`config.mk`:
```
export PLATFORM = asap7
export DESIGN_NAME = sdram_port_arbiter
export DESIGN_NICKNAME = d
export VERILOG_FILES = /design/src/rtl/sdram_port_arbiter.sv
export SDC_FILE = /design/constraint.sdc
export NUM_CORES = 1
export LEC_CHECK = 0
export ABC_AREA = 0
export BUFFER_PORTS_ARGS = -buffer_cell BUFx2_ASAP7_75t_R
export CAP_MARGIN = 10
export CORE_ASPECT_RATIO = 2
export CORE_MARGIN = 2
export CORE_UTILIZATION = 56
export CORNER = BC
export CTS_CLUSTER_DIAMETER = 50
export DETAILED_ROUTE_END_ITERATION = 8
export GPL_TIMING_DRIVEN = 0
export PLACE_DENSITY = 0.88
export SYNTH_ARGS = -nofsm -noshare
export SYNTH_HDL_FRONTEND = slang
export SYNTH_SLANG_ARGS = --single-unit
```
`constraint.sdc`:
```
# times in ps, capacitances in fF
create_clock -name clk -period 1070 [get_ports clk]
set_input_delay 107 -clock clk [delete_from_list [all_inputs] [get_ports clk]]
set_output_delay 107 -clock clk [all_outputs]
set_load 1 [all_outputs]
```
`src/rtl/sdram_port_arbiter.sv`:
```
`default_nettype none
// +---------------------------------------------------------------------------+
// | sdram_port_arbiter: round-robin sharing of one SDRAM word port by two     |
// | requesters, one transaction at a time, with a completion watchdog.        |
// | Revision: 1.0                                                             |
// +---------------------------------------------------------------------------+
module sdram_port_arbiter #(
  parameter int          TIMEOUT_CYCLES = 1023,
  parameter logic [31:0] TIMEOUT_RDATA  = 32'hDEADBEEF
) (
  input  logic        clk,
  input  logic        reset,
  input  logic        p0_req,
  input  logic        p0_we,
  input  logic [23:0] p0_addr,
  input  logic [31:0] p0_wdata,
  output logic        p0_ack,
  output logic [31:0] p0_rdata,
  input  logic        p1_req,
  input  logic        p1_we,
  input  logic [23:0] p1_addr,
  input  logic [31:0] p1_wdata,
  output logic        p1_ack,
  output logic [31:0] p1_rdata,
  output logic        sdram_rd,
  output logic        sdram_wr,
  output logic [23:0] sdram_addr,
  output logic [31:0] sdram_wdata,
  input  logic [31:0] sdram_rdata,
  input  logic        sdram_busy,
  input  logic        sdram_rdata_valid,
  output logic        owner,
  output logic        active,
  output logic        err_timeout
);

  localparam logic [1:0] S_IDLE    = 2'd0;
  localparam logic [1:0] S_WAIT_RD = 2'd1;
  localparam logic [1:0] S_WAIT_WR = 2'd2;
  localparam logic [9:0] C_TIMEOUT = 10'(TIMEOUT_CYCLES);

  logic [1:0]  r_state;
  logic [9:0]  r_timer;
  logic        r_started;
  logic        r_last;
  logic        r_owner;
  logic        r_active;
  logic        r_err;
  logic        r_rd;
  logic        r_wr;
  logic [23:0] r_addr;
  logic [31:0] r_wdata;
  logic [1:0]  r_ack;
  logic [31:0] r_rdata0;
  logic [31:0] r_rdata1;

  logic        w_q0;
  logic        w_q1;
  logic        w_grant;
  logic        w_gnt_port;
  logic        w_gnt_we;
  logic [23:0] w_gnt_addr;
  logic [31:0] w_gnt_wdata;
  logic [9:0]  w_timer_inc;
  logic        w_timeout;
  logic        w_done;
  logic        w_done_err;
  logic [31:0] w_done_data;

  // A port whose ack is high this cycle is masked so it cannot be re-granted
  // while its requester is still dropping req.
  always_comb begin
    w_q0        = p0_req & ~r_ack[0];
    w_q1        = p1_req & ~r_ack[1];
    w_grant     = (r_state == S_IDLE) & ~sdram_busy & (w_q0 | w_q1);
    w_gnt_port  = (w_q0 & w_q1) ? ~r_last : w_q1;
    w_gnt_we    = w_gnt_port ? p1_we    : p0_we;
    w_gnt_addr  = w_gnt_port ? p1_addr  : p0_addr;
    w_gnt_wdata = w_gnt_port ? p1_wdata : p0_wdata;
    w_timer_inc = r_timer + 10'd1;
    w_timeout   = (w_timer_inc == C_TIMEOUT);
  end

  // A real completion event takes priority over a coincident timeout.
  always_comb begin
    w_done      = 1'b0;
    w_done_err  = 1'b0;
    w_done_data = 32'h0;
    case (r_state)
      S_WAIT_RD: begin
        if (sdram_rdata_valid) begin
          w_done      = 1'b1;
          w_done_data = sdram_rdata;
        end else if (w_timeout) begin
          w_done      = 1'b1;
          w_done_err  = 1'b1;
          w_done_data = TIMEOUT_RDATA;
        end
      end
      S_WAIT_WR: begin
        if (r_started & ~sdram_busy) begin
          w_done = 1'b1;
        end else if (w_timeout) begin
          w_done     = 1'b1;
          w_done_err = 1'b1;
        end
      end
      default: ;
    endcase
  end

  always_ff @(posedge clk or posedge reset) begin
    if (reset) begin
      r_state   <= S_IDLE;
      r_timer   <= 10'd0;
      r_started <= 1'b0;
      r_last    <= 1'b1;
      r_owner   <= 1'b0;
      r_active  <= 1'b0;
      r_err     <= 1'b0;
      r_rd      <= 1'b0;
      r_wr      <= 1'b0;
      r_addr    <= 24'h0;
      r_wdata   <= 32'h0;
      r_ack     <= 2'b00;
      r_rdata0  <= 32'h0;
      r_rdata1  <= 32'h0;
    end else begin
      r_rd     <= 1'b0;
      r_wr     <= 1'b0;
      r_ack    <= 2'b00;
      r_rdata0 <= 32'h0;
      r_rdata1 <= 32'h0;
      case (r_state)
        S_IDLE: begin
          if (w_grant) begin
            r_addr    <= w_gnt_addr;
            r_wdata   <= w_gnt_wdata;
            r_rd      <= ~w_gnt_we;
            r_wr      <= w_gnt_we;
            r_owner   <= w_gnt_port;
            r_last    <= w_gnt_port;
            r_active  <= 1'b1;
            r_timer   <= 10'd0;
            r_started <= 1'b0;
            r_state   <= w_gnt_we ? S_WAIT_WR : S_WAIT_RD;
          end
        end
        S_WAIT_RD, S_WAIT_WR: begin
          r_timer <= w_timer_inc;
          if ((r_state == S_WAIT_WR) && sdram_busy) begin
            r_started <= 1'b1;
          end
          if (w_done) begin
            r_state  <= S_IDLE;
            r_active <= 1'b0;
            if (w_done_err) begin
              r_err <= 1'b1;
            end
            if (r_owner) begin
              r_ack[1] <= 1'b1;
              r_rdata1 <= w_done_data;
            end else begin
              r_ack[0] <= 1'b1;
              r_rdata0 <= w_done_data;
            end
          end
        end
        default: r_state <= S_IDLE;
      endcase
    end
  end

  assign p0_ack      = r_ack[0];
  assign p1_ack      = r_ack[1];
  assign p0_rdata    = r_rdata0;
  assign p1_rdata    = r_rdata1;
  assign sdram_rd    = r_rd;
  assign sdram_wr    = r_wr;
  assign sdram_addr  = r_addr;
  assign sdram_wdata = r_wdata;
  assign owner       = r_owner;
  assign active      = r_active;
  assign err_timeout = r_err;

endmodule
`default_nettype wire

```
After elaboration in Yosys (flattened, before gate mapping)
Index checks and enable logic that the tools add are counted.
{"block": "word_totals", "inputBits": 152, "out_inout_bits": 127, "register_bits": 141}
{"block": "op_classes", "eq_ne": 6, "n_mux": 40, "add_sub_neg": 1, "bitwise": 12, "reduce_logical": 10}
{"cell": "32-bit two-way mux", "count": 10}
{"cell": "24-bit two-way mux", "count": 1}
{"cell": "10-bit case mux with 2 select lines", "count": 1}
{"cell": "1-bit two-way mux", "count": 17}
{"cell": "10-bit by 1-bit adder with 10-bit output, second input constant", "count": 1}
{"cell": "10-bit equality test, second input constant", "count": 1}
{"cell": "10-bit two-way mux", "count": 1}
{"cell": "2-bit two-way mux", "count": 5}
{"cell": "3-bit AND reduction", "count": 3}
{"cell": "1-bit case mux with 2 select lines", "count": 4}
{"cell": "1-bit AND", "count": 6}
{"cell": "2-bit inequality test, second input constant", "count": 3}
{"cell": "2-bit AND reduction", "count": 3}
{"cell": "1-bit NOT", "count": 5}
{"cell": "2-bit case mux with 2 select lines", "count": 1}
{"cell": "2-bit by 1-bit equality test with 1-bit output, second input constant", "count": 1}
{"cell": "2-bit equality test, second input constant", "count": 1}
{"cell": "2-bit zero test", "count": 1}
{"cell": "2-bit nonzero test", "count": 1}
{"cell": "2-bit OR reduction", "count": 1}
{"cell": "1-bit logical AND", "count": 1}
{"cell": "1-bit bitwise OR", "count": 1}

Logic depth before layout (Yosys ltp)
Gate-level depths: netlist (run 1).
{"block": "depth", "word_depth": 8, "mapped_depth": 8, "ltp_nobuf": 4}

Worst setup path after synthesis (run 1)
No wires, ideal clock.
{"block": "synth_timing", "kind": "input to register", "startpoint": "input port p0_req", "endpoint": "register r_wdata[0], in the netlist sdram_wdata[0]", "setup_ps": 14.7, "required_ps": 1055.3, "arrival_time_ps": 237.1, "setup_slack_ps": 818.3, "path_stages": 7, "cell_sequence": "AOI22x1 -> OR4x1 -> BUFx2 -> BUFx2 -> BUFx2 -> NAND2x1 -> OA21x2"}
{"block": "synth_via", "elab_chain_cells": 4}
{"element": "start, declared", "line_no": "13", "rtl": "input logic p0_req,"}
{"element": "1-bit AND (*)", "line_no": "73", "rtl": "w_q0 = p0_req & ~r_ack[0];"}
{"element": "1-bit AND or 1-bit bitwise OR (tied branches)", "line_no": "76, 75"}
{"element": "1-bit two-way mux or 1-bit AND (tied branches)", "line_no": "76, 75"}
{"element": "32-bit two-way mux or 2-bit AND reduction (tied branches)"}
{"element": "end signal, assigned", "line_no": "138", "rtl": "r_wdata <= w_gnt_wdata;"}
{"element": "end, declared", "line_no": "52", "rtl": "logic [31:0] r_wdata;"}
Every way passes the cells marked *; elsewhere a longest branch is shown, timed or not.
A chain may end at the register's enable or synchronous reset.

Final worst setup path (run 1)
{"block": "layout_timing", "startpoint": "register r_owner, in the netlist owner", "endpoint": "output port owner"}
{"element": "start, declared", "line_no": "46", "rtl": "logic r_owner;"}
{"element": "start signal, assigned", "line_no": "141", "rtl": "r_owner <= w_gnt_port;"}
{"element": "end, declared", "line_no": "32", "rtl": "output logic owner,"}
No word-level cell between the ends.

==> results of run 1 <==
-- power by group --
group          switching, mW  total, mW  internal, mW
Combinational          0.202      0.402         0.199
Clock                 0.0794      0.196         0.117
Sequential            0.0447      0.285         0.241
-- worst max path at each step --
stage | startpoint | to | slack, ps
2_1_floorplan | reset | r_last | 596
3_5_place_dp | p0_req | sdram_wdata[8] | 787
6_report | owner | owner | 759
5_1_grt | owner | owner | 752
4_1_cts | owner | owner | 758
3_3_place_gp | reset | r_last | 505
-- cell usage in the layout (no fill, tap or decap), types with 2 or more instances in the layout --
master and instances:
AND2x2_ASAP7_75t_R 5, AND3x1_ASAP7_75t_R 20, AND4x1_ASAP7_75t_R 2, AO21x1_ASAP7_75t_R 66
AOI21x1_ASAP7_75t_R 52, BUFx10_ASAP7_75t_R 16, BUFx12f_ASAP7_75t_R 3, BUFx16f_ASAP7_75t_R 2
BUFx2_ASAP7_75t_R 331, BUFx3_ASAP7_75t_R 3, BUFx8_ASAP7_75t_R 4, DFFASRHQNx1_ASAP7_75t_R 141
INVx1_ASAP7_75t_R 136, INVx3_ASAP7_75t_R 4, INVx4_ASAP7_75t_R 3, INVx5_ASAP7_75t_R 2
NAND2x1_ASAP7_75t_R 84, NOR2x1_ASAP7_75t_R 3, OA211x2_ASAP7_75t_R 60, OA21x2_ASAP7_75t_R 66
OAI21x1_ASAP7_75t_R 7, OAI22x1_ASAP7_75t_R 2, OR2x2_ASAP7_75t_R 6, OR3x1_ASAP7_75t_R 7
OR4x1_ASAP7_75t_R 4, OR5x1_ASAP7_75t_R 4, TIEHIx1_ASAP7_75t_R 141, XNOR2x2_ASAP7_75t_R 2
-- critical path: cells and delay by family (launching register included) --
family	cells	cell delay, ps
flops	1	38
buf+inv	4	102
-- layer usage --
metal / GRT usage (%) / vias up
M6: 0 / 0
M4: 6.36 / 130
M2: 18.0 / 4399
M1: - / 3124
M3: 23.3 / 679
M5: 4.10 / 0
M7: 0 / -
-- cell families after synthesis --
logic type | after synthesis
flops | 141
simple gates | 135
compound gates | 257
xor+xnor | 3
other cells | 1
buf+inv | 196
-- stage by stage --
step	instance area [µm²]	std cells	power, mW	setup WS [ps]
6_report	140	1324	0.883	759
5_1_grt	140	1324	0.911	752
4_1_cts	140	1324	0.884	758
3_5_place_dp	135	1293	0.690	787
3_3_place_gp	135	1291	0.685	505
2_1_floorplan	110	873	0.580	596
-- flip-flops by register name, summed over array words and instances (netlist names) --
name	count
active	1
p0_rdata	32
err_timeout	1
p1_rdata	32
r_last	1
owner	1
r_state	2
sdram_wr	1
r_ack	2
sdram_addr	24
r_timer	10
sdram_rd	1
sdram_wdata	32
r_started	1
-- cells in the mapped netlist --
master	instances	area, µm²
DFFASRHQNx1_ASAP7_75t_R	141	53.5
INVx1_ASAP7_75t_R	137	5.99
NAND2x1_ASAP7_75t_R	84	7.35
AO21x1_ASAP7_75t_R	66	5.77
OA21x2_ASAP7_75t_R	66	6.74
OA211x2_ASAP7_75t_R	60	7.00
AOI21x1_ASAP7_75t_R	52	6.07
BUFx2_ASAP7_75t_R	52	3.79
AND3x1_ASAP7_75t_R	20	1.75
OAI21x1_ASAP7_75t_R	7	0.816
OR3x1_ASAP7_75t_R	7	0.612
OR2x2_ASAP7_75t_R	6	0.525
AND2x2_ASAP7_75t_R	5	0.437
OR4x1_ASAP7_75t_R	4	0.408
OR5x1_ASAP7_75t_R	4	0.467
BUFx12f_ASAP7_75t_R	3	0.787
BUFx3_ASAP7_75t_R	3	0.262
NOR2x1_ASAP7_75t_R	3	0.262
AND4x1_ASAP7_75t_R	2	0.204
OAI22x1_ASAP7_75t_R	2	0.292
XNOR2x2_ASAP7_75t_R	2	0.321
AO22x1_ASAP7_75t_R	1	0.131
AO32x1_ASAP7_75t_R	1	0.117
AOI211x1_ASAP7_75t_R	1	0.175
AOI22x1_ASAP7_75t_R	1	0.146
BUFx6f_ASAP7_75t_R	1	0.146
TIEHIx1_ASAP7_75t_R	1	0.0437
XOR2x2_ASAP7_75t_R	1	0.160
-- layout make-up --
type / count / area [µm²] / area share (%)
Inverter: 137 / 6.02 / 4.29
Sequential cell: 141 / 53.5 / 38.1
Tap cell: 140 / 4.08 / 2.91
Buffer: 59 / 4.99 / 3.55
Clock buffer: 23 / 4.37 / 3.11
Clock inverter: 8 / 0.685 / 0.488
Timing Repair Buffer: 280 / 20.9 / 14.9
Tie cell: 141 / 6.17 / 4.39
Multi-Input combinational cell: 395 / 39.7 / 28.3
==> Implementation_results.wiki, run 1 <==
{| class="wikitable"
! Metric !! Value
|-
| Setup TNS || 0 ps
|-
| Number of hold buffers added after CTS || 0
|-
| Final weighted congestion of routability-driven global placement || slightly below 0.6
|-
| Top cell by count, worst path || BUFx2_ASAP7_75t_R
|-
| DR vias/cell || 6.29
|-
| CTS tree || built
|-
| Final clock period utilization by the worst path || between 20% and 30%
|-
| Maximum clock skew at final layout || approximately 4.4 ps
|-
| Wire length of the first global-routing pass || between 4000 and 5000 µm
|-
| Sum of overflow across all layers after global routing || 0
|-
| Combined area of all synthesized cells || around 100 µm²
|-
| Minimum clock period || between 300 and 400 ps
|-
| Count of pins over their slew limit || 0
|-
| Insertion delay to the later sink of the worst-skew pair || around 62 ps
|-
| Share of the core filled with cells || roughly 78%
|-
| Resized Gates After CTS || 0
|-
| WL M2 || about 750 µm
|-
| Layout cell share with drive strength beyond 1 || 43.2%
|-
| Detail Route Antenna Nets || 0
|-
| Max-slew headroom at the worst pin || about 64%
|-
| Floorplan row count || 70
|-
| Xor-xnor portion of the synthesized cell area || less than 1%
|-
| Ant. Diodes || 0
|-
| CP max-delay cell || DFFASRHQNx1_ASAP7_75t_R
|-
| Placeable Area || about 180 µm²
|-
| WL/cell || between 2 and 2.5 µm
|-
| Buffers added on ports || approximately 280
|-
| Die boundary width || 13.6 µm
|-
| RSZ-0062 raised after global routing || false
|-
| Share of the synthesized area in compound gates (AO/OA/AOI/OAI) || a little over a quarter
|-
| Static leakage || 68.0 nW
|-
| Initial DRC count || 230
|-
| Crit path kind || flip-flop to primary output
|-
| Arrival time of the worst setup path || between 200 and 250 ps
|-
| H-Tree Level Count || 4
|-
| R2R Setup Slk || ~840 ps
|-
| CTS Sinks || around 140
|-
| End point of the most critical hold path || r_started
|-
| Number of register bits inferred by synthesis || between 100 and 150
|-
| Routed length on M3 || roughly 1500 µm
|-
| Status || finished, final reports clean
|-
| Maximum ir drop on the vdd rail || ~2.3 mV
|-
| Count of pins on the block boundary || approximately 280
|-
| Type of the most critical hold path || flip-flop to flip-flop
|-
| Synthesis-to-layout area growth || 34.7%
|-
| Register area share after synthesis || between 50 and 60%
|-
| Detailed-placement wirelength estimate || 2390 µm
|-
| Syn Area/Cell || 0.142 µm²
|-
| Critical Path Max Stage Delay || approximately 38 ps
|-
| Critical R2R Launch || r_state[1]
|-
| Routed vias || between 8000 and 9000
|-
| Hold WS || 41.4 ps
|-
| Pre-Repair DR Iteration Count || 4
|-
| Number of nets in the layout || 1324
|-
| Worst Path Max Fanout || 10
|-
| Filler cell count || 900
|-
| Number of buffers added by the clock tree synthesis step || 17
|-
| Hold path depth || 1
|-
| Arithmetic-cell share of the synthesized area counting full adders, half adders and majority gates || 0%
|-
| Final Setup Violations || 0
|-
| Dominant combinational cell family by area after synthesis || compound AO/OA/AOI/OAI gates
|-
| Simple-gate area share of the yosys netlist || a little under an eighth
|-
| Slew @ Worst Pin || ~110 ps
|-
| Crit end category || primary output
|-
| Synth Instances || 733
|-
| Full die area || approximately 320 µm²
|-
| CTS root buffer || BUFx4_ASAP7_75t_R
|-
| Sort of element at the start of the critical path || flip-flop
|-
| FF-to-FF End || sdram_wdata[5]
|-
| Total DRC errors in the routed layout || 0
|-
| Critical-path cell list || BUFx2, INVx1, BUFx2, BUFx2
|-
| Final hold viol count || 0
|-
| Areal power density over the cells || 6290 nW/µm²
|-
| Beginning of the worst hold path || r_started
|-
| Worst r2r path cells || 7
|-
| FMAX || between 3 and 4 GHz
|-
| All-Layer GR Usage || 10.6%
|-
| Yosys warnings || 1
|-
| Wire length on M4 || approximately 440 µm
|-
| Starting density of the core || between 50 and 60%
|-
| Largest net degree at the start of global routing || 61
|-
| Number of buffers inserted by post-CTS setup repair || 0
|-
| Clock Pin Slew Worst Setup and Hold Paths || around 12 ps
|-
| Library cells used by synthesis || 28
|-
| Total Routed Length || ~2800 µm
|-
| Uppermost signal routing layer after detailed routing || M5
|-
| Overall die height || 23.3 µm
|-
| Max Cap Viol || 0
|-
| Number of global-route vias before repair || 7912
|-
| Worst path required time || ~960 ps
|-
| Maximum clock insertion buffer count || 2
|}
No activity file was read; power rests on OpenSTA's default activity.
==> run 2: changes to the inputs <==
- CORE_UTILIZATION: 56 -> 47
- PLACE_DENSITY: 0.88 -> 0.79
- clock period: 1070 -> 250 ps (I/O delays scaled with it)
==> Implementation_results.wiki, run 2 (synthesized netlist as in run 1, its figures left out) <==
{| class="wikitable"
! Metric !! Value
|-
| Status || finished, final reports clean
|-
| Number of nets in the layout || 1513 (+14%)
|-
| Arrival time of the worst setup path || 282 ps (+78 ps)
|-
| Beginning of the worst hold path || p0_addr[9]
|-
| Final hold viol count || 0 (unchanged)
|-
| Ant. Diodes || 0 (unchanged)
|-
| Number of buffers added by the clock tree synthesis step || 17 (unchanged)
|-
| Worst Path Max Fanout || 10 (unchanged)
|-
| Detailed-placement wirelength estimate || 2380 µm (-0.38%)
|-
| Starting density of the core || 47.9% (-9.8 points)
|-
| Largest net degree at the start of global routing || 61 (unchanged)
|-
| DR vias/cell || 6.00 (-4.7%)
|-
| Maximum ir drop on the vdd rail || 11.0 mV (+380%)
|-
| FMAX || between 4 and 5 GHz
|-
| Area of placed instances || 136 µm² (+0.30%)
|-
| Clock Pin Slew Worst Setup and Hold Paths || 12 ps (about the same)
|-
| FF-to-FF End || p0_rdata[13]
|-
| Static leakage || 76.4 nW (+12%)
|-
| Maximum clock insertion buffer count || 2 (unchanged)
|-
| Overall die height || 25.1 µm (+7.6%)
|-
| Sum of overflow across all layers after global routing || 0 (unchanged)
|-
| Type of the most critical hold path || input port to flip-flop
|-
| WL/cell || 2.04 µm (-3.7%)
|-
| Detail Route Antenna Nets || 0 (unchanged)
|-
| Total DRC errors in the routed layout || 0 (unchanged)
|-
| Top cell by count, worst path || BUFx12f_ASAP7_75t_R
|-
| CTS Sinks || 141 (unchanged)
|-
| Buffers added on ports || 278 (unchanged)
|-
| Final clock period utilization by the worst path || between 90% and 100%
|-
| CTS tree || built
|-
| PnR Total Power || 3.85 mW (+340%)
|-
| Maximum clock skew at final layout || 4.54 ps (+0.147 ps)
|-
| Worst r2r path cells || 7 (unchanged)
|-
| Worst path required time || 296 ps (-667 ps)
|-
| Count of pins over their slew limit || 0 (unchanged)
|-
| Wire length of the first global-routing pass || 4730 µm (+12%)
|-
| Share of the core filled with cells || 71.0% (-6.8 points)
|-
| End point of the most critical hold path || sdram_addr[9]
|-
| Minimum clock period || about 240 ps
|-
| Areal power density over the cells || 24900 nW/µm² (+300%)
|-
| Final weighted congestion of routability-driven global placement || 0.568 (-2.8%)
|-
| R2R Setup Slk || 14 ps (-825 ps)
|-
| RSZ-0062 raised after global routing || false
|-
| Critical-path cell list || OR5x1, OA21x2, OR4x1, BUFx3, BUFx12f, BUFx12f, AOI21x1
|-
| Commonest cells after routing, fill and taps aside || 520 x BUFx2_ASAP7_75t_R, 141 x DFFASRHQNx1_ASAP7_75t_R, 141 x TIEHIx1_ASAP7_75t_R
|-
| Pre-Repair DR Iteration Count || 4 (unchanged)
|-
| Insertion delay to the later sink of the worst-skew pair || 63 ps (about the same)
|-
| Wire length on M4 || 459 µm (+5.0%)
|-
| Most common cell after layout, fill and taps aside || BUFx2_ASAP7_75t_R
|-
| Max-slew headroom at the worst pin || 70.1% (+5.9 points)
|-
| Full die area || 364 µm² (+15%)
|-
| Number of global-route vias before repair || 8694 (+9.9%)
|-
| WL M2 || 922 µm (+22%)
|-
| Max Cap Viol || 0 (unchanged)
|-
| Final Setup Violations || 0 (unchanged)
|-
| All-Layer GR Usage || 10.2% (-0.42 points)
|-
| CP max-delay cell || DFFASRHQNx1_ASAP7_75t_R
|-
| Levels on crit path || 7 (+3)
|-
| Synthesis-to-layout area growth || 48.3%
|-
| Placeable Area || 218 µm² (+21%)
|-
| Count of pins on the block boundary || 279 (unchanged)
|-
| Layout cell share with drive strength beyond 1 || 51.0% (+7.9 points)
|-
| Routed length on M3 || 1580 µm (+8.8%)
|-
| Slew @ Worst Pin || 95.6 ps (-18.8 ps)
|-
| Floorplan row count || 77 (+10%)
|-
| Sort of element at the start of the critical path || flip-flop
|-
| Crit end category || flip-flop
|-
| Critical Path Max Stage Delay || 56 ps (+18 ps)
|-
| Hold path depth || 4 (+3)
|-
| Routed vias || 9161 (+9.9%)
|-
| Top Family by Delay on Critical Path || simple AND/OR/NAND/NOR gates
|-
| Die boundary width || 14.5 µm (+6.5%)
|-
| H-Tree Level Count || 4 (unchanged)
|-
| Crit path kind || flip-flop to flip-flop
|-
| Final standard cell area without fillers || 155 µm² (+10%)
|-
| CTS root buffer || BUFx4_ASAP7_75t_R
|-
| Worst path buffer plus inverter count || 3 (-1)
|-
| Initial DRC count || 141 (-39%)
|-
| Total Routed Length || 3120 µm (+11%)
|-
| Critical R2R Launch || r_timer[1]
|}
-- run 2: changes by cell type in the layout (fill, tap and decap cells not counted) --
cell,delta
BUFx2_ASAP7_75t_R,+189
BUFx8_ASAP7_75t_R,-2
INVx5_ASAP7_75t_R,+3
-- run 2: worst min-delay path, stage by stage --
cell and delay (ps):
BUFx2_ASAP7_75t_R 11, BUFx2_ASAP7_75t_R 12, AO21x1_ASAP7_75t_R 13, OA21x2_ASAP7_75t_R 16
-- run 2: where the power goes --
| group | switching (mW) | leakage, nW | internal, mW | total, mW |
|---|---|---|---|---|
| logic | 0.892 | 56.3 | 0.907 | 1.80 |
| registers | 0.189 | 15.5 | 1.03 | 1.22 |
| clock network | 0.362 | 4.53 | 0.473 | 0.835 |
| total | 1.44 | 76.4 | 2.41 | 3.85 |
-- run 2: cell type report --
type,count,area [µm²]
clock buffers,21,4.02
fillers,1038,63.2
flip-flops and latches,141,53.5
tie cells,141,6.17
plain buffers,59,4.99
multi-input cells,395,39.7
clock inverters,11,0.991
well taps,154,4.49
inverters,137,6.02
repair buffers,469,34.7
-- run 2: what timing repair did --
item                                   CTS  global route
resized for setup                        0             0
hold buffers                           175            14
setup buffers                            0             0
endpoints found under the hold margin  155            14
-- run 2: per-layer routing --
metal  global-route usage (%)  part of all wire [%]  up-vias
M7                          0                     0        -
M6                          0                     0        0
M5                       3.53                   5.2        0
M4                       5.95                    15      139
M3                       21.9                    51      700
M2                       18.4                    30     4819
M1                          -                     -     3503
-- run 2: how the worst max path moves through the flow --
stage | from | endpoint | slack [ps]
after global routing | r_state[1] | sdram_wdata[9] | 8
after CTS | r_timer[1] | p0_rdata[13] | 19
after detailed placement | r_timer[1] | p0_rdata[11] | 23
final | r_timer[1] | p0_rdata[13] | 14
after floorplan | r_timer[1] | p1_rdata[30] | 38
after global placement | reset | r_last | -23
-- run 2: stage by stage --
stage | setup WS, ps | std cells | setup TNS, ps | hold slack [ps]
floorplan | 38.4 | 873 | 0 | 24.3
global placement | -23.3 | 1305 | -23.3 | 37.6
detailed placement | 23.5 | 1307 | 0 | 37.9
CTS | 18.8 | 1514 | 0 | 0.0189
global route | 8.08 | 1528 | 0 | -0.405
finish | 13.7 | 1528 | 0 | 2.59
